Note: the PDK is modified. The flow below ran on IHP SG13G2 with a modified .lib file, in which the cells' delays, pin capacitances and power were randomly rescaled. The results are therefore not those of the original IHP SG13G2. The other PDK files (.lef, .gds, wire RC) are unchanged.

**src/rtl/plaintext_bit_loader.sv**
```systemverilog
// Manual plaintext entry: edge-detects two entry lines into bit strobes and shifts them MSB-first
// into a plaintext word. The word is then offered downstream over a valid/ready handshake.
module plaintext_bit_loader #(
    parameter int WORD_W = 8,
    parameter int CNT_W  = 4
) (
    input  logic              clk,
    input  logic              rst,
    input  logic              bit1,
    input  logic              bit2,
    input  logic              clear,
    input  logic              pt_ready,
    output logic [WORD_W-1:0] pt_word,
    output logic              pt_valid,
    output logic [CNT_W-1:0]  bit_count,
    output logic              overrun
);

    typedef enum logic [0:0] {
        COLLECT = 1'b0,
        HOLD    = 1'b1
    } state_t;

    state_t              state_reg, state_next;
    logic [WORD_W-1:0]   pt_word_reg, pt_word_next;
    logic                pt_valid_reg, pt_valid_next;
    logic [CNT_W-1:0]    bit_count_reg, bit_count_next;
    logic                overrun_reg, overrun_next;
    logic                flag_q_reg;
    logic                flag;
    logic                ent;

    assign flag = bit1 | bit2;
    assign ent  = flag & ~flag_q_reg;

    always_comb begin
        state_next     = state_reg;
        pt_word_next   = pt_word_reg;
        pt_valid_next  = pt_valid_reg;
        bit_count_next = bit_count_reg;
        overrun_next   = overrun_reg;

        if (clear) begin
            state_next     = COLLECT;
            pt_word_next   = '0;
            pt_valid_next  = 1'b0;
            bit_count_next = '0;
            overrun_next   = 1'b0;
        end else begin
            case (state_reg)
                COLLECT: begin
                    if (ent) begin
                        // bit1 wins when both lines rise together
                        pt_word_next   = {pt_word_reg[WORD_W-2:0], bit1};
                        bit_count_next = bit_count_reg + CNT_W'(1);
                        if (bit_count_reg == CNT_W'(WORD_W - 1)) begin
                            state_next    = HOLD;
                            pt_valid_next = 1'b1;
                        end
                    end
                end
                HOLD: begin
                    // Entries are never queued behind a pending word; they are lost and flagged.
                    if (ent) begin
                        overrun_next = 1'b1;
                    end
                    if (pt_ready) begin
                        state_next     = COLLECT;
                        pt_word_next   = '0;
                        pt_valid_next  = 1'b0;
                        bit_count_next = '0;
                    end
                end
                default: begin
                    state_next = COLLECT;
                end
            endcase
        end
    end

    always_ff @(posedge clk) begin
        if (rst) begin
            state_reg     <= COLLECT;
            pt_word_reg   <= '0;
            pt_valid_reg  <= 1'b0;
            bit_count_reg <= '0;
            overrun_reg   <= 1'b0;
            // A line held high through reset must not produce a bit afterwards.
            flag_q_reg    <= 1'b1;
        end else begin
            state_reg     <= state_next;
            pt_word_reg   <= pt_word_next;
            pt_valid_reg  <= pt_valid_next;
            bit_count_reg <= bit_count_next;
            overrun_reg   <= overrun_next;
            flag_q_reg    <= flag;
        end
    end

    assign pt_word   = pt_word_reg;
    assign pt_valid  = pt_valid_reg;
    assign bit_count = bit_count_reg;
    assign overrun   = overrun_reg;

endmodule

```
**config.mk**
```make
export PLATFORM = ihp-sg13g2
export DESIGN_NAME = plaintext_bit_loader
export DESIGN_NICKNAME = d
export VERILOG_FILES = /design/src/rtl/plaintext_bit_loader.sv
export SDC_FILE = /design/constraint.sdc
export NUM_CORES = 1
export LEC_CHECK = 0
export ABC_AREA = 0
export BUFFER_PORTS_ARGS = -buffer_cell sg13g2_buf_2
export CORE_AREA = 20 20 83 86
export CTS_CLUSTER_DIAMETER = 40
export CTS_CLUSTER_SIZE = 8
export DETAILED_ROUTE_END_ITERATION = 10
export DIE_AREA = 0 0 103 106
export GPL_ROUTABILITY_DRIVEN = 0
export LIB_FILES = /design/modified/sg13g2_stdcell_typ_1p20V_25C.lib
export PLACE_DENSITY = 0.64
export SETUP_SLACK_MARGIN = 0.1
export SLEW_MARGIN = 20
export SYNTH_ARGS = -nofsm -noshare
export SYNTH_HDL_FRONTEND = slang
export SYNTH_SLANG_ARGS = --single-unit
export TNS_END_PERCENT = 50
```
**constraint.sdc**
```tcl
create_clock -name clk -period 1.2 [get_ports clk]
set_input_delay 0.06 -clock clk [delete_from_list [all_inputs] [get_ports clk]]
set_output_delay 0.06 -clock clk [all_outputs]
set_load 0.005 [all_outputs]
```
**ihp-sg13g2_excerpts/config.mk**
```make
# Some lines of ihp-sg13g2/config.mk
# The design's config.mk overrides what is set with ?=.
export DONT_USE_CELLS += \
sg13g2_lgcp_1 \
sg13g2_sighold \
sg13g2_slgcp_1 \
sg13g2_dfrbp_2
export IO_PLACER_V ?= Metal2
export IO_PLACER_H ?= Metal3
export CORE_MARGIN ?= 17.5
export PLACE_DENSITY ?= 0.65
export MIN_ROUTING_LAYER    ?= Metal2
export MAX_ROUTING_LAYER    ?= Metal5
```
**ihp-sg13g2_excerpts/tech.lef**
```lef
# Some lines of ihp-sg13g2/lef/sg13g2_tech.lef
LAYER Metal1
  TYPE ROUTING ;
  DIRECTION HORIZONTAL ;
  PITCH 0.42 ;
  WIDTH 0.16 ;
END Metal1
LAYER Metal2
  TYPE ROUTING ;
  DIRECTION VERTICAL ;
  PITCH 0.48 ;
  WIDTH 0.20 ;
END Metal2
LAYER Metal3
  TYPE ROUTING ;
  DIRECTION HORIZONTAL ;
  PITCH 0.42 ;
  WIDTH 0.20 ;
END Metal3
LAYER Metal4
  TYPE ROUTING ;
  DIRECTION VERTICAL ;
  PITCH 0.48 ;
  WIDTH 0.20 ;
END Metal4
LAYER Metal5
  TYPE ROUTING ;
  DIRECTION HORIZONTAL ;
  PITCH 0.42 ;
  WIDTH 0.20 ;
END Metal5
# Some lines of ihp-sg13g2/lef/sg13g2_stdcell.lef
SITE CoreSite
  CLASS CORE ;
  SIZE 0.48 BY 3.78 ;
END CoreSite
```
**ihp-sg13g2_excerpts/setRC.tcl**
```tcl
# Some lines of ihp-sg13g2/setRC.tcl
# Resistance in kohm and capacitance in pF, per um of wire. Final timing uses extracted values instead.
set_layer_rc -layer Metal2 -resistance 2.53519E-03 -capacitance 1.69121E-04
set_layer_rc -layer Metal3 -resistance 1.54329E-03 -capacitance 1.82832E-04
set_layer_rc -layer Metal4 -resistance 6.31424E-04 -capacitance 1.66454E-04
set_layer_rc -layer Metal5 -resistance 6.84051E-04 -capacitance 8.57431E-05
set_wire_rc -signal -resistance 2.07259E-03 -capacitance 1.73072E-04
set_wire_rc -clock -resistance 2.48603E-03 -capacitance 1.44812E-04
```
**ihp-sg13g2_excerpts/modified/cells.lib**
```liberty
/* Modified .lib (not the original IHP SG13G2 values) */
/* An excerpt, not the whole library; the values are the modified ones that the flow read. It holds,
   for a selection of cell families, the type with the most instances after synthesis. It also
   covers part of the worst setup path after synthesis. Some of that path's arcs have their delay
   table, with only the index points near the path's slews and loads. Further tables are examples,
   with their first few index points only. Everything else is left out. */
/* /design/modified/sg13g2_stdcell_typ_1p20V_25C.lib (modified) */
library (sg13g2_stdcell_typ_1p20V_25C) {
  delay_model : table_lookup;
  capacitive_load_unit (1,pf);
  leakage_power_unit : "1pW";
  time_unit : "1ns";
  voltage_unit : "1V";
  nom_voltage : 1.2;
  power_lut_template (POWER_7x7ds1) {
    variable_1 : input_transition_time;
    variable_2 : total_output_net_capacitance;
  }
  lu_table_template (TIMING_DELAY_7x7ds1) {
    variable_1 : input_net_transition;
    variable_2 : total_output_net_capacitance;
  }
  power_lut_template (passive_POWER_7x1ds1) {
    variable_1 : input_transition_time;
  }
  cell (sg13g2_a21oi_1) {
    area : 9.072;
    cell_leakage_power : 66.3967;
    pin (Y) {
      direction : "output";
      function : "!((A1*A2)+B1)";
      timing () {
        related_pin : "A1";
        timing_sense : negative_unate;
        timing_type : combinational;
        cell_rise (TIMING_DELAY_7x7ds1) {
          index_1 ("0.0186, 0.0966");
          index_2 ("0.001, 0.0234, 0.039");
          values ( \
            "0.0389355, 0.148323, 0.223051", \
            "0.0602977, 0.175264, 0.250344" \
          );
        }
      }
      internal_power () {
        related_pin : "B1";
        rise_power (POWER_7x7ds1) {
          index_1 ("0.0186, 0.0966");
          index_2 ("0.001, 0.0234");
          values ( \
            "0.00282212, 0.00338519", \
            "0.00274732, 0.00307201" \
          );
        }
      }
    }
    pin (A1) {
      direction : "input";
      capacitance : 0.00331531;
      rise_capacitance : 0.00328451;
      fall_capacitance : 0.00334611;
    }
    pin (A2) {
      direction : "input";
      capacitance : 0.00335444;
      rise_capacitance : 0.0034054;
      fall_capacitance : 0.00330348;
    }
    pin (B1) {
      direction : "input";
      capacitance : 0.00316612;
      rise_capacitance : 0.00324368;
      fall_capacitance : 0.00308857;
    }
  }
  cell (sg13g2_and2_1) {
    area : 9.072;
    cell_leakage_power : 133.482;
    pin (X) {
      direction : "output";
      function : "(A*B)";
      timing () {
        related_pin : "B";
        timing_sense : positive_unate;
        timing_type : combinational;
        cell_rise (TIMING_DELAY_7x7ds1) {
          index_1 ("0.0966, 0.174");
          index_2 ("0.001, 0.0234");
          values ( \
            "0.127227, 0.214267", \
            "0.153575, 0.242113" \
          );
        }
      }
    }
    pin (A) {
      direction : "input";
      capacitance : 0.00261884;
      rise_capacitance : 0.0026207;
      fall_capacitance : 0.00261696;
    }
    pin (B) {
      direction : "input";
      capacitance : 0.0026122;
      rise_capacitance : 0.00266718;
      fall_capacitance : 0.00255722;
    }
  }
  cell (sg13g2_buf_2) {
    area : 9.072;
    cell_leakage_power : 183.36;
    pin (X) {
      direction : "output";
      function : "A";
    }
    pin (A) {
      direction : "input";
      capacitance : 0.00298596;
      rise_capacitance : 0.00303582;
      fall_capacitance : 0.00293609;
    }
  }
  cell (sg13g2_buf_8) {
    area : 23.5872;
    pin (X) {
      direction : "output";
      function : "A";
      timing () {
        related_pin : "A";
        timing_sense : positive_unate;
        timing_type : combinational;
        cell_rise (TIMING_DELAY_7x7ds1) {
          index_1 ("0.0186, 0.0966");
          index_2 ("0.001, 0.1872, 0.312");
          values ( \
            "0.084923, 0.195641, 0.262319", \
            "0.142391, 0.254896, 0.321348" \
          );
        }
      }
    }
    pin (A) {
      direction : "input";
      capacitance : 0.00976499;
      rise_capacitance : 0.00992809;
      fall_capacitance : 0.0096019;
    }
  }
  cell (sg13g2_dfrbpq_1) {
    area : 48.9888;
    cell_leakage_power : 479.885;
    pin (Q) {
      direction : "output";
      function : "IQ";
      timing () {
        related_pin : "CLK";
        timing_sense : non_unate;
        timing_type : rising_edge;
        cell_fall (TIMING_DELAY_7x7ds1) {
          index_1 ("0.0186, 0.0966");
          index_2 ("0.001, 0.0234");
          values ( \
            "0.21137, 0.286492", \
            "0.262895, 0.338189" \
          );
        }
      }
    }
    pin (CLK) {
      direction : "input";
      capacitance : 0.00279738;
      rise_capacitance : 0.00299904;
      fall_capacitance : 0.0025621;
      internal_power () {
        rise_power (passive_POWER_7x1ds1) {
          index_1 ("0.0186, 0.0966, 0.174");
          values ( \
            "0.0174539, 0.0168436, 0.0168853" \
          );
        }
      }
    }
    pin (D) {
      direction : "input";
      capacitance : 0.00143382;
      rise_capacitance : 0.00142363;
      fall_capacitance : 0.00144402;
    }
    pin (RESET_B) {
      direction : "input";
      capacitance : 0.00513753;
      rise_capacitance : 0.00514756;
      fall_capacitance : 0.00512916;
    }
    ff (IQ,IQN) {
      clear : "RESET_B'";
      clocked_on : "CLK";
      next_state : "D";
    }
  }
  cell (sg13g2_nand2_1) {
    area : 7.2576;
    pin (Y) {
      direction : "output";
      function : "!(A*B)";
      timing () {
        related_pin : "B";
        timing_sense : negative_unate;
        timing_type : combinational;
        cell_fall (TIMING_DELAY_7x7ds1) {
          index_1 ("0.0186, 0.0966, 0.174");
          index_2 ("0.001, 0.0234, 0.039");
          values ( \
            "0.0357621, 0.130739, 0.195696", \
            "0.0608883, 0.168361, 0.234119", \
            "0.0754506, 0.200286, 0.269282" \
          );
        }
      }
    }
    pin (A) {
      direction : "input";
      capacitance : 0.00314566;
      rise_capacitance : 0.00319113;
      fall_capacitance : 0.0031002;
    }
    pin (B) {
      direction : "input";
      capacitance : 0.00324615;
      rise_capacitance : 0.00337467;
      fall_capacitance : 0.00311762;
    }
  }
  cell (sg13g2_nand3_1) {
    area : 9.072;
    cell_leakage_power : 58.4138;
    pin (Y) {
      direction : "output";
      function : "!(A*B*C)";
      internal_power () {
        related_pin : "C";
        rise_power (POWER_7x7ds1) {
          index_1 ("0.0186, 0.0966");
          index_2 ("0.001, 0.0234, 0.039");
          values ( \
            "0.0040048, 0.00402509, 0.00395763", \
            "0.00364327, 0.00384341, 0.00383354" \
          );
        }
      }
    }
    pin (A) {
      direction : "input";
      capacitance : 0.00313895;
      rise_capacitance : 0.00317816;
      fall_capacitance : 0.00309974;
    }
    pin (B) {
      direction : "input";
      capacitance : 0.00328034;
      rise_capacitance : 0.00339525;
      fall_capacitance : 0.00316544;
    }
    pin (C) {
      direction : "input";
      capacitance : 0.0032473;
      rise_capacitance : 0.00337927;
      fall_capacitance : 0.00311532;
    }
  }
  cell (sg13g2_nor2_1) {
    area : 7.2576;
    cell_leakage_power : 101.996;
    pin (Y) {
      direction : "output";
      function : "!(A+B)";
    }
    pin (A) {
      direction : "input";
      capacitance : 0.0031319;
      rise_capacitance : 0.00310255;
      fall_capacitance : 0.00316126;
    }
    pin (B) {
      direction : "input";
      capacitance : 0.00300663;
      rise_capacitance : 0.00308255;
      fall_capacitance : 0.0029307;
    }
  }
  cell (sg13g2_nor2_2) {
    area : 10.8864;
    pin (Y) {
      direction : "output";
      function : "!(A+B)";
      timing () {
        related_pin : "A";
        timing_sense : negative_unate;
        timing_type : combinational;
        cell_rise (TIMING_DELAY_7x7ds1) {
          index_1 ("0.0186, 0.0966, 0.174");
          index_2 ("0.001, 0.0234");
          values ( \
            "0.0500311, 0.134878", \
            "0.0796647, 0.17386", \
            "0.0947298, 0.204127" \
          );
        }
      }
    }
    pin (A) {
      direction : "input";
      capacitance : 0.00597742;
      rise_capacitance : 0.00593033;
      fall_capacitance : 0.00602451;
    }
    pin (B) {
      direction : "input";
      capacitance : 0.00577245;
      rise_capacitance : 0.00592365;
      fall_capacitance : 0.00562124;
    }
  }
  cell (sg13g2_or2_1) {
    area : 9.072;
    cell_leakage_power : 118.342;
    pin (X) {
      direction : "output";
      function : "(A+B)";
      timing () {
        related_pin : "A";
        timing_sense : positive_unate;
        timing_type : combinational;
        cell_rise (TIMING_DELAY_7x7ds1) {
          index_1 ("0.0186, 0.0966");
          index_2 ("0.001, 0.0234");
          values ( \
            "0.0479117, 0.10399", \
            "0.0795008, 0.136024" \
          );
        }
      }
    }
    pin (A) {
      direction : "input";
      capacitance : 0.00251812;
      rise_capacitance : 0.00250849;
      fall_capacitance : 0.00252775;
    }
    pin (B) {
      direction : "input";
      capacitance : 0.00234306;
      rise_capacitance : 0.00239594;
      fall_capacitance : 0.00229018;
    }
  }
  cell (sg13g2_tiehi) {
    area : 7.2576;
    cell_leakage_power : 56.3241;
    pin (L_HI) {
      direction : "output";
      function : "1";
    }
  }
  cell (sg13g2_xor2_1) {
    area : 14.5152;
    cell_leakage_power : 153.398;
    pin (X) {
      direction : "output";
      function : "(A^B)";
      timing () {
        related_pin : "A";
        timing_sense : non_unate;
        timing_type : combinational;
        cell_rise (TIMING_DELAY_7x7ds1) {
          index_1 ("0.0186, 0.0966");
          index_2 ("0.001, 0.0234, 0.039");
          values ( \
            "0.0822167, 0.266934, 0.393446", \
            "0.122275, 0.313274, 0.440198" \
          );
        }
      }
    }
    pin (A) {
      direction : "input";
      capacitance : 0.00528565;
      rise_capacitance : 0.00534856;
      fall_capacitance : 0.00522273;
    }
    pin (B) {
      direction : "input";
      capacitance : 0.00472476;
      rise_capacitance : 0.00479943;
      fall_capacitance : 0.00465009;
    }
  }
}
```
(results with the modified .lib)
[Use of the excerpt's cells after synthesis]
Instances and area
  dfrbpq_1: count 16, total area 783.8 um^2
  a21oi_1: count 13, total area 117.9 um^2
  nand3_1: count 11, total area 99.8 um^2
  nand2_1: count 11, total area 79.8 um^2
  nor2_1: count 5, total area 36.3 um^2
  xor2_1: count 2, total area 29.0 um^2
  buf_2: count 2, total area 18.1 um^2
  or2_1: count 2, total area 18.1 um^2
  buf_8: count 1, total area 23.6 um^2
  nor2_2: count 1, total area 10.9 um^2
  and2_1: count 1, total area 9.1 um^2
  tiehi: count 1, total area 7.3 um^2
  other types (6): count 9, total area 92.5 um^2
  all cells: count 75, total area 1326.3 um^2

[Cell delays on the worst setup path before layout]
OpenSTA, ideal clock, no wires.
Launch
  path kind: reg-to-reg
  clock arrival at the launching flip-flop: 0.0000 ns
Arc by arc
  dfrbpq_1: arc CLK->Q, transitions rise->fall, slew at the input 0.0000 ns, output load 0.0188 pF, arc delay 0.2586 ns
  nor2_2: arc A->Y, transitions fall->rise, slew at the input 0.0896 ns, output load 0.0162 pF, arc delay 0.1403 ns
  and2_1: arc B->X, transitions rise->rise, slew at the input 0.1136 ns, output load 0.0099 pF, arc delay 0.1678 ns
  buf_8: arc A->X, transitions rise->rise, slew at the input 0.0685 ns, output load 0.0298 pF, arc delay 0.1390 ns
  nand2_1: arc B->Y, transitions rise->fall, slew at the input 0.0463 ns, output load 0.0034 pF, arc delay 0.0551 ns
  a21oi_1: arc A1->Y, transitions fall->rise, slew at the input 0.0435 ns, output load 0.0014 pF, arc delay 0.0479 ns
At the end point
  arrival: 0.8088 ns
  data required time: 1.0313 ns
  path slack: 0.2225 ns

(results with the modified .lib)
==> run_results.csv <==
group,metric,value,unit
status,status,"completed",
timing,setup_repair_after_global_routing_missed_its_margin,"true",
synthesis,synth-xor-area-share,2.19,%
run,maxCapViolations,0,
timing,final_critical_path_setup_slack,0.135,ns
synthesis,synth_top_cells_by_area,"dfrbpq_1 (59%), a21oi_1 (8.9%), nand3_1 (7.5%)",
timing,report.final.hold_viol_count,0,
power_and_ir_drop,leakagePower,127,nW
global_route,grt-ovfl-total,0,
clock_network,clockBufferDepth,2,
synthesis,synth_area_per_cell,17.7,um2
timing,post-route-period-util,88.8,%
clock_network,cell_chosen_for_the_clock_root,"buf_2",
synthesis,synthCells,75,
timing,post-route-min-period,1.07,ns
setup_path,arrival,1.20,ns
synthesis,synth.yosys.warnings,1,
route,drt_pre_antenna_iters,4,
power_and_ir_drop,worst_ir_drop_vdd,4160,uV
route,drc_errors,0,
worst_hold_path,hold_path_startpoint,"clear",
setup_path,worstSetupStartpointType,"flop",
global_route,grt_util_metal3,5.63,%
route,ant_nets,0,
floorplan,design.core.area,3770,um2
global_route,grtUsagemetal4,0,%
floorplan,initial_utilization,35.1,%
finish,drive_above_1_share,27.4,%
finish,finalNetCount,125,
power_and_ir_drop,cellPowerDensity,825,nW/um2
synthesis,netlist_area,1330,um2
setup_path,timing.setup.critical_path_class,"flop to flop",
floorplan,rows,16,
finish,largest_register_ff_count,8,
route,wl_per_cell,20.6,um
synthesis,seq_area_frac_synth,59.1,%
timing,max_slew.worst_pin.slew,0.258,ns
global_route,antenna_found_initial,0,
global_route,grt_first_pass_wirelength,3690,um
clock_network,reg_clk_slew_reported_paths,0.08,ns
timing,fmaxAchievable,939,MHz
finish,area.sequential,786,um2
synthesis,yosys.area_share.simple,25.6,%
finish,layout.cells.most_common_list,"buf_2 (26), tiehi (16), dfrbpq_1 (15)",
setup_path,end_kind,"flop",
synthesis,synth_comb_area_leader,"simple AND/OR/NAND/NOR gates",
worst_hold_path,hold_path_class,"input pin to flop",
route,drt-total-wl,2410,um
global_route,global_route.usage.metal2,8.00,%
clock_network,cts_inserted_buffers,5,
synthesis,synth_top_area_share,59.1,%
setup_path,timing.critical_path.required,1.34,ns
floorplan,floorplan.die_area,10900,um2
route,detail_route.iter0.violations,20,
timing,hold_slack,0.0333,ns
timing,pins_over_their_fanout_limit,0,
synthesis,synth_compound_gate_area_share,8.89,%
placed_design,placement.setup.worst_slack,0.121,ns
global_route,busiest_layer,"Metal2",
clock_network,cts_tree,"built",
route,num_vias,609,
floorplan,height_of_the_chip,106,um
placed_design,hpwlAfterDp,1870,um
setup_path,crit_start,"flag_q_reg",
finish,layout_commonest_cell,"buf_2",
timing,maxSlewHeadroom,89.7,%
clock_network,cts_sinks,16,
placed_design,input_output_buffers,19,
timing,fin_skew,0.00921,ns
timing,final.setup.tns,0,ns
route,avgViaCountPerCell,5.21,
synthesis,post-synth-top-area-cell,"dfrbpq_1",
timing,setup-violations-final,0,
clock_network,post_cts.repair.setup_buffers,0,
floorplan,die_w,103,um
synthesis,ys_types,18,
setup_path,reg2reg_from,"flag_q_reg",
global_route,grt_start_max_net_pins,9,
finish,syn2layout_area_growth,28.7,%
clock_network,clk_latency,0.32,ns
setup_path,crit_path_max_fanout,5,
synthesis,yosys-mux-area-fraction,0,%
global_route,grt_pass1_vias,607,
floorplan,i_o_pin_count,20,
finish,multi_input_combinational_cell_area,499,um2
finish,diodes,0,
floorplan,tapCellCount,0,
synthesis,yosys_register_bits,16,
finish,fillCellCount,240,
clock_network,htree_num_levels,2,
global_route,grt_use_total,3.32,%
timing,drv_slew,0,
-- synth_stat cells, drive strengths merged --
cell and count:
dfrbpq 16, a21oi 13, nand2 11, nand3 11, nor2 6, nand2b 5, buf 4, or2 2
xor2 2, and2 1, nand3b 1, nand4 1, nor4 1, tiehi 1
-- worst max-delay path: stages (launching register included) --
cell and delay, ns:
dfrbpq_1 0.30, nor2_2 0.15, nand4_1 0.17, xor2_1 0.18
nor2_1 0.09
-- worst paths after layout --
check | to | slack (ns) | depth (start not counted)
max | bit_count[2] | 0.13 | 4
max reg2reg | bit_count[2] | 0.13 | 4
min reg2reg | overrun | 0.39 | 2
min | pt_valid | 0.03 | 3
-- cell families (layout without fill, tap and decap cells) --
logic type	after synthesis	in the layout
compound gates	13	13
flops	16	16
simple gates	39	39
other cells	1	16
xor+xnor	2	2
buf+inv	4	31
-- power breakdown --
part           total [W]  internal (W)  switching [W]
combinational  0.0000459     0.0000242      0.0000217
sequential       0.00113       0.00112     0.00000125
clock           0.000237      0.000117       0.000119
-- layout make-up --
cell class	instances	share of cell area [%]
sequential	16	46.0
tie	16	6.80
clock buffer	5	2.66
multi-input combinational	54	29.2
timing repair buffer	26	15.3
-- metrics by stage --
stage	instances	area [um2]	total power (W)	utilization (%)
floorplan	90	1440	0.00118	-
global placement	109	1600	0.00119	42.3
detailed placement	109	1600	0.00119	42.3
CTS	117	1690	0.00142	44.9
global route	117	1710	0.00144	45.2
finish	117	1710	0.00141	45.2
-- what timing repair did --
item	in CTS	in global routing
endpoints found under the setup margin	3	9
gates resized for setup	2	2
endpoints found under the hold margin	3	0
hold buffers	3	0
-- metal layers --
layer   share of wire [%]  routed length [um]
Metal2                 51                1230
Metal3                 48                1160
Metal4               0.75                  18
Metal5                  0                   0
Note: power is estimated with default switching activity, not from simulation.
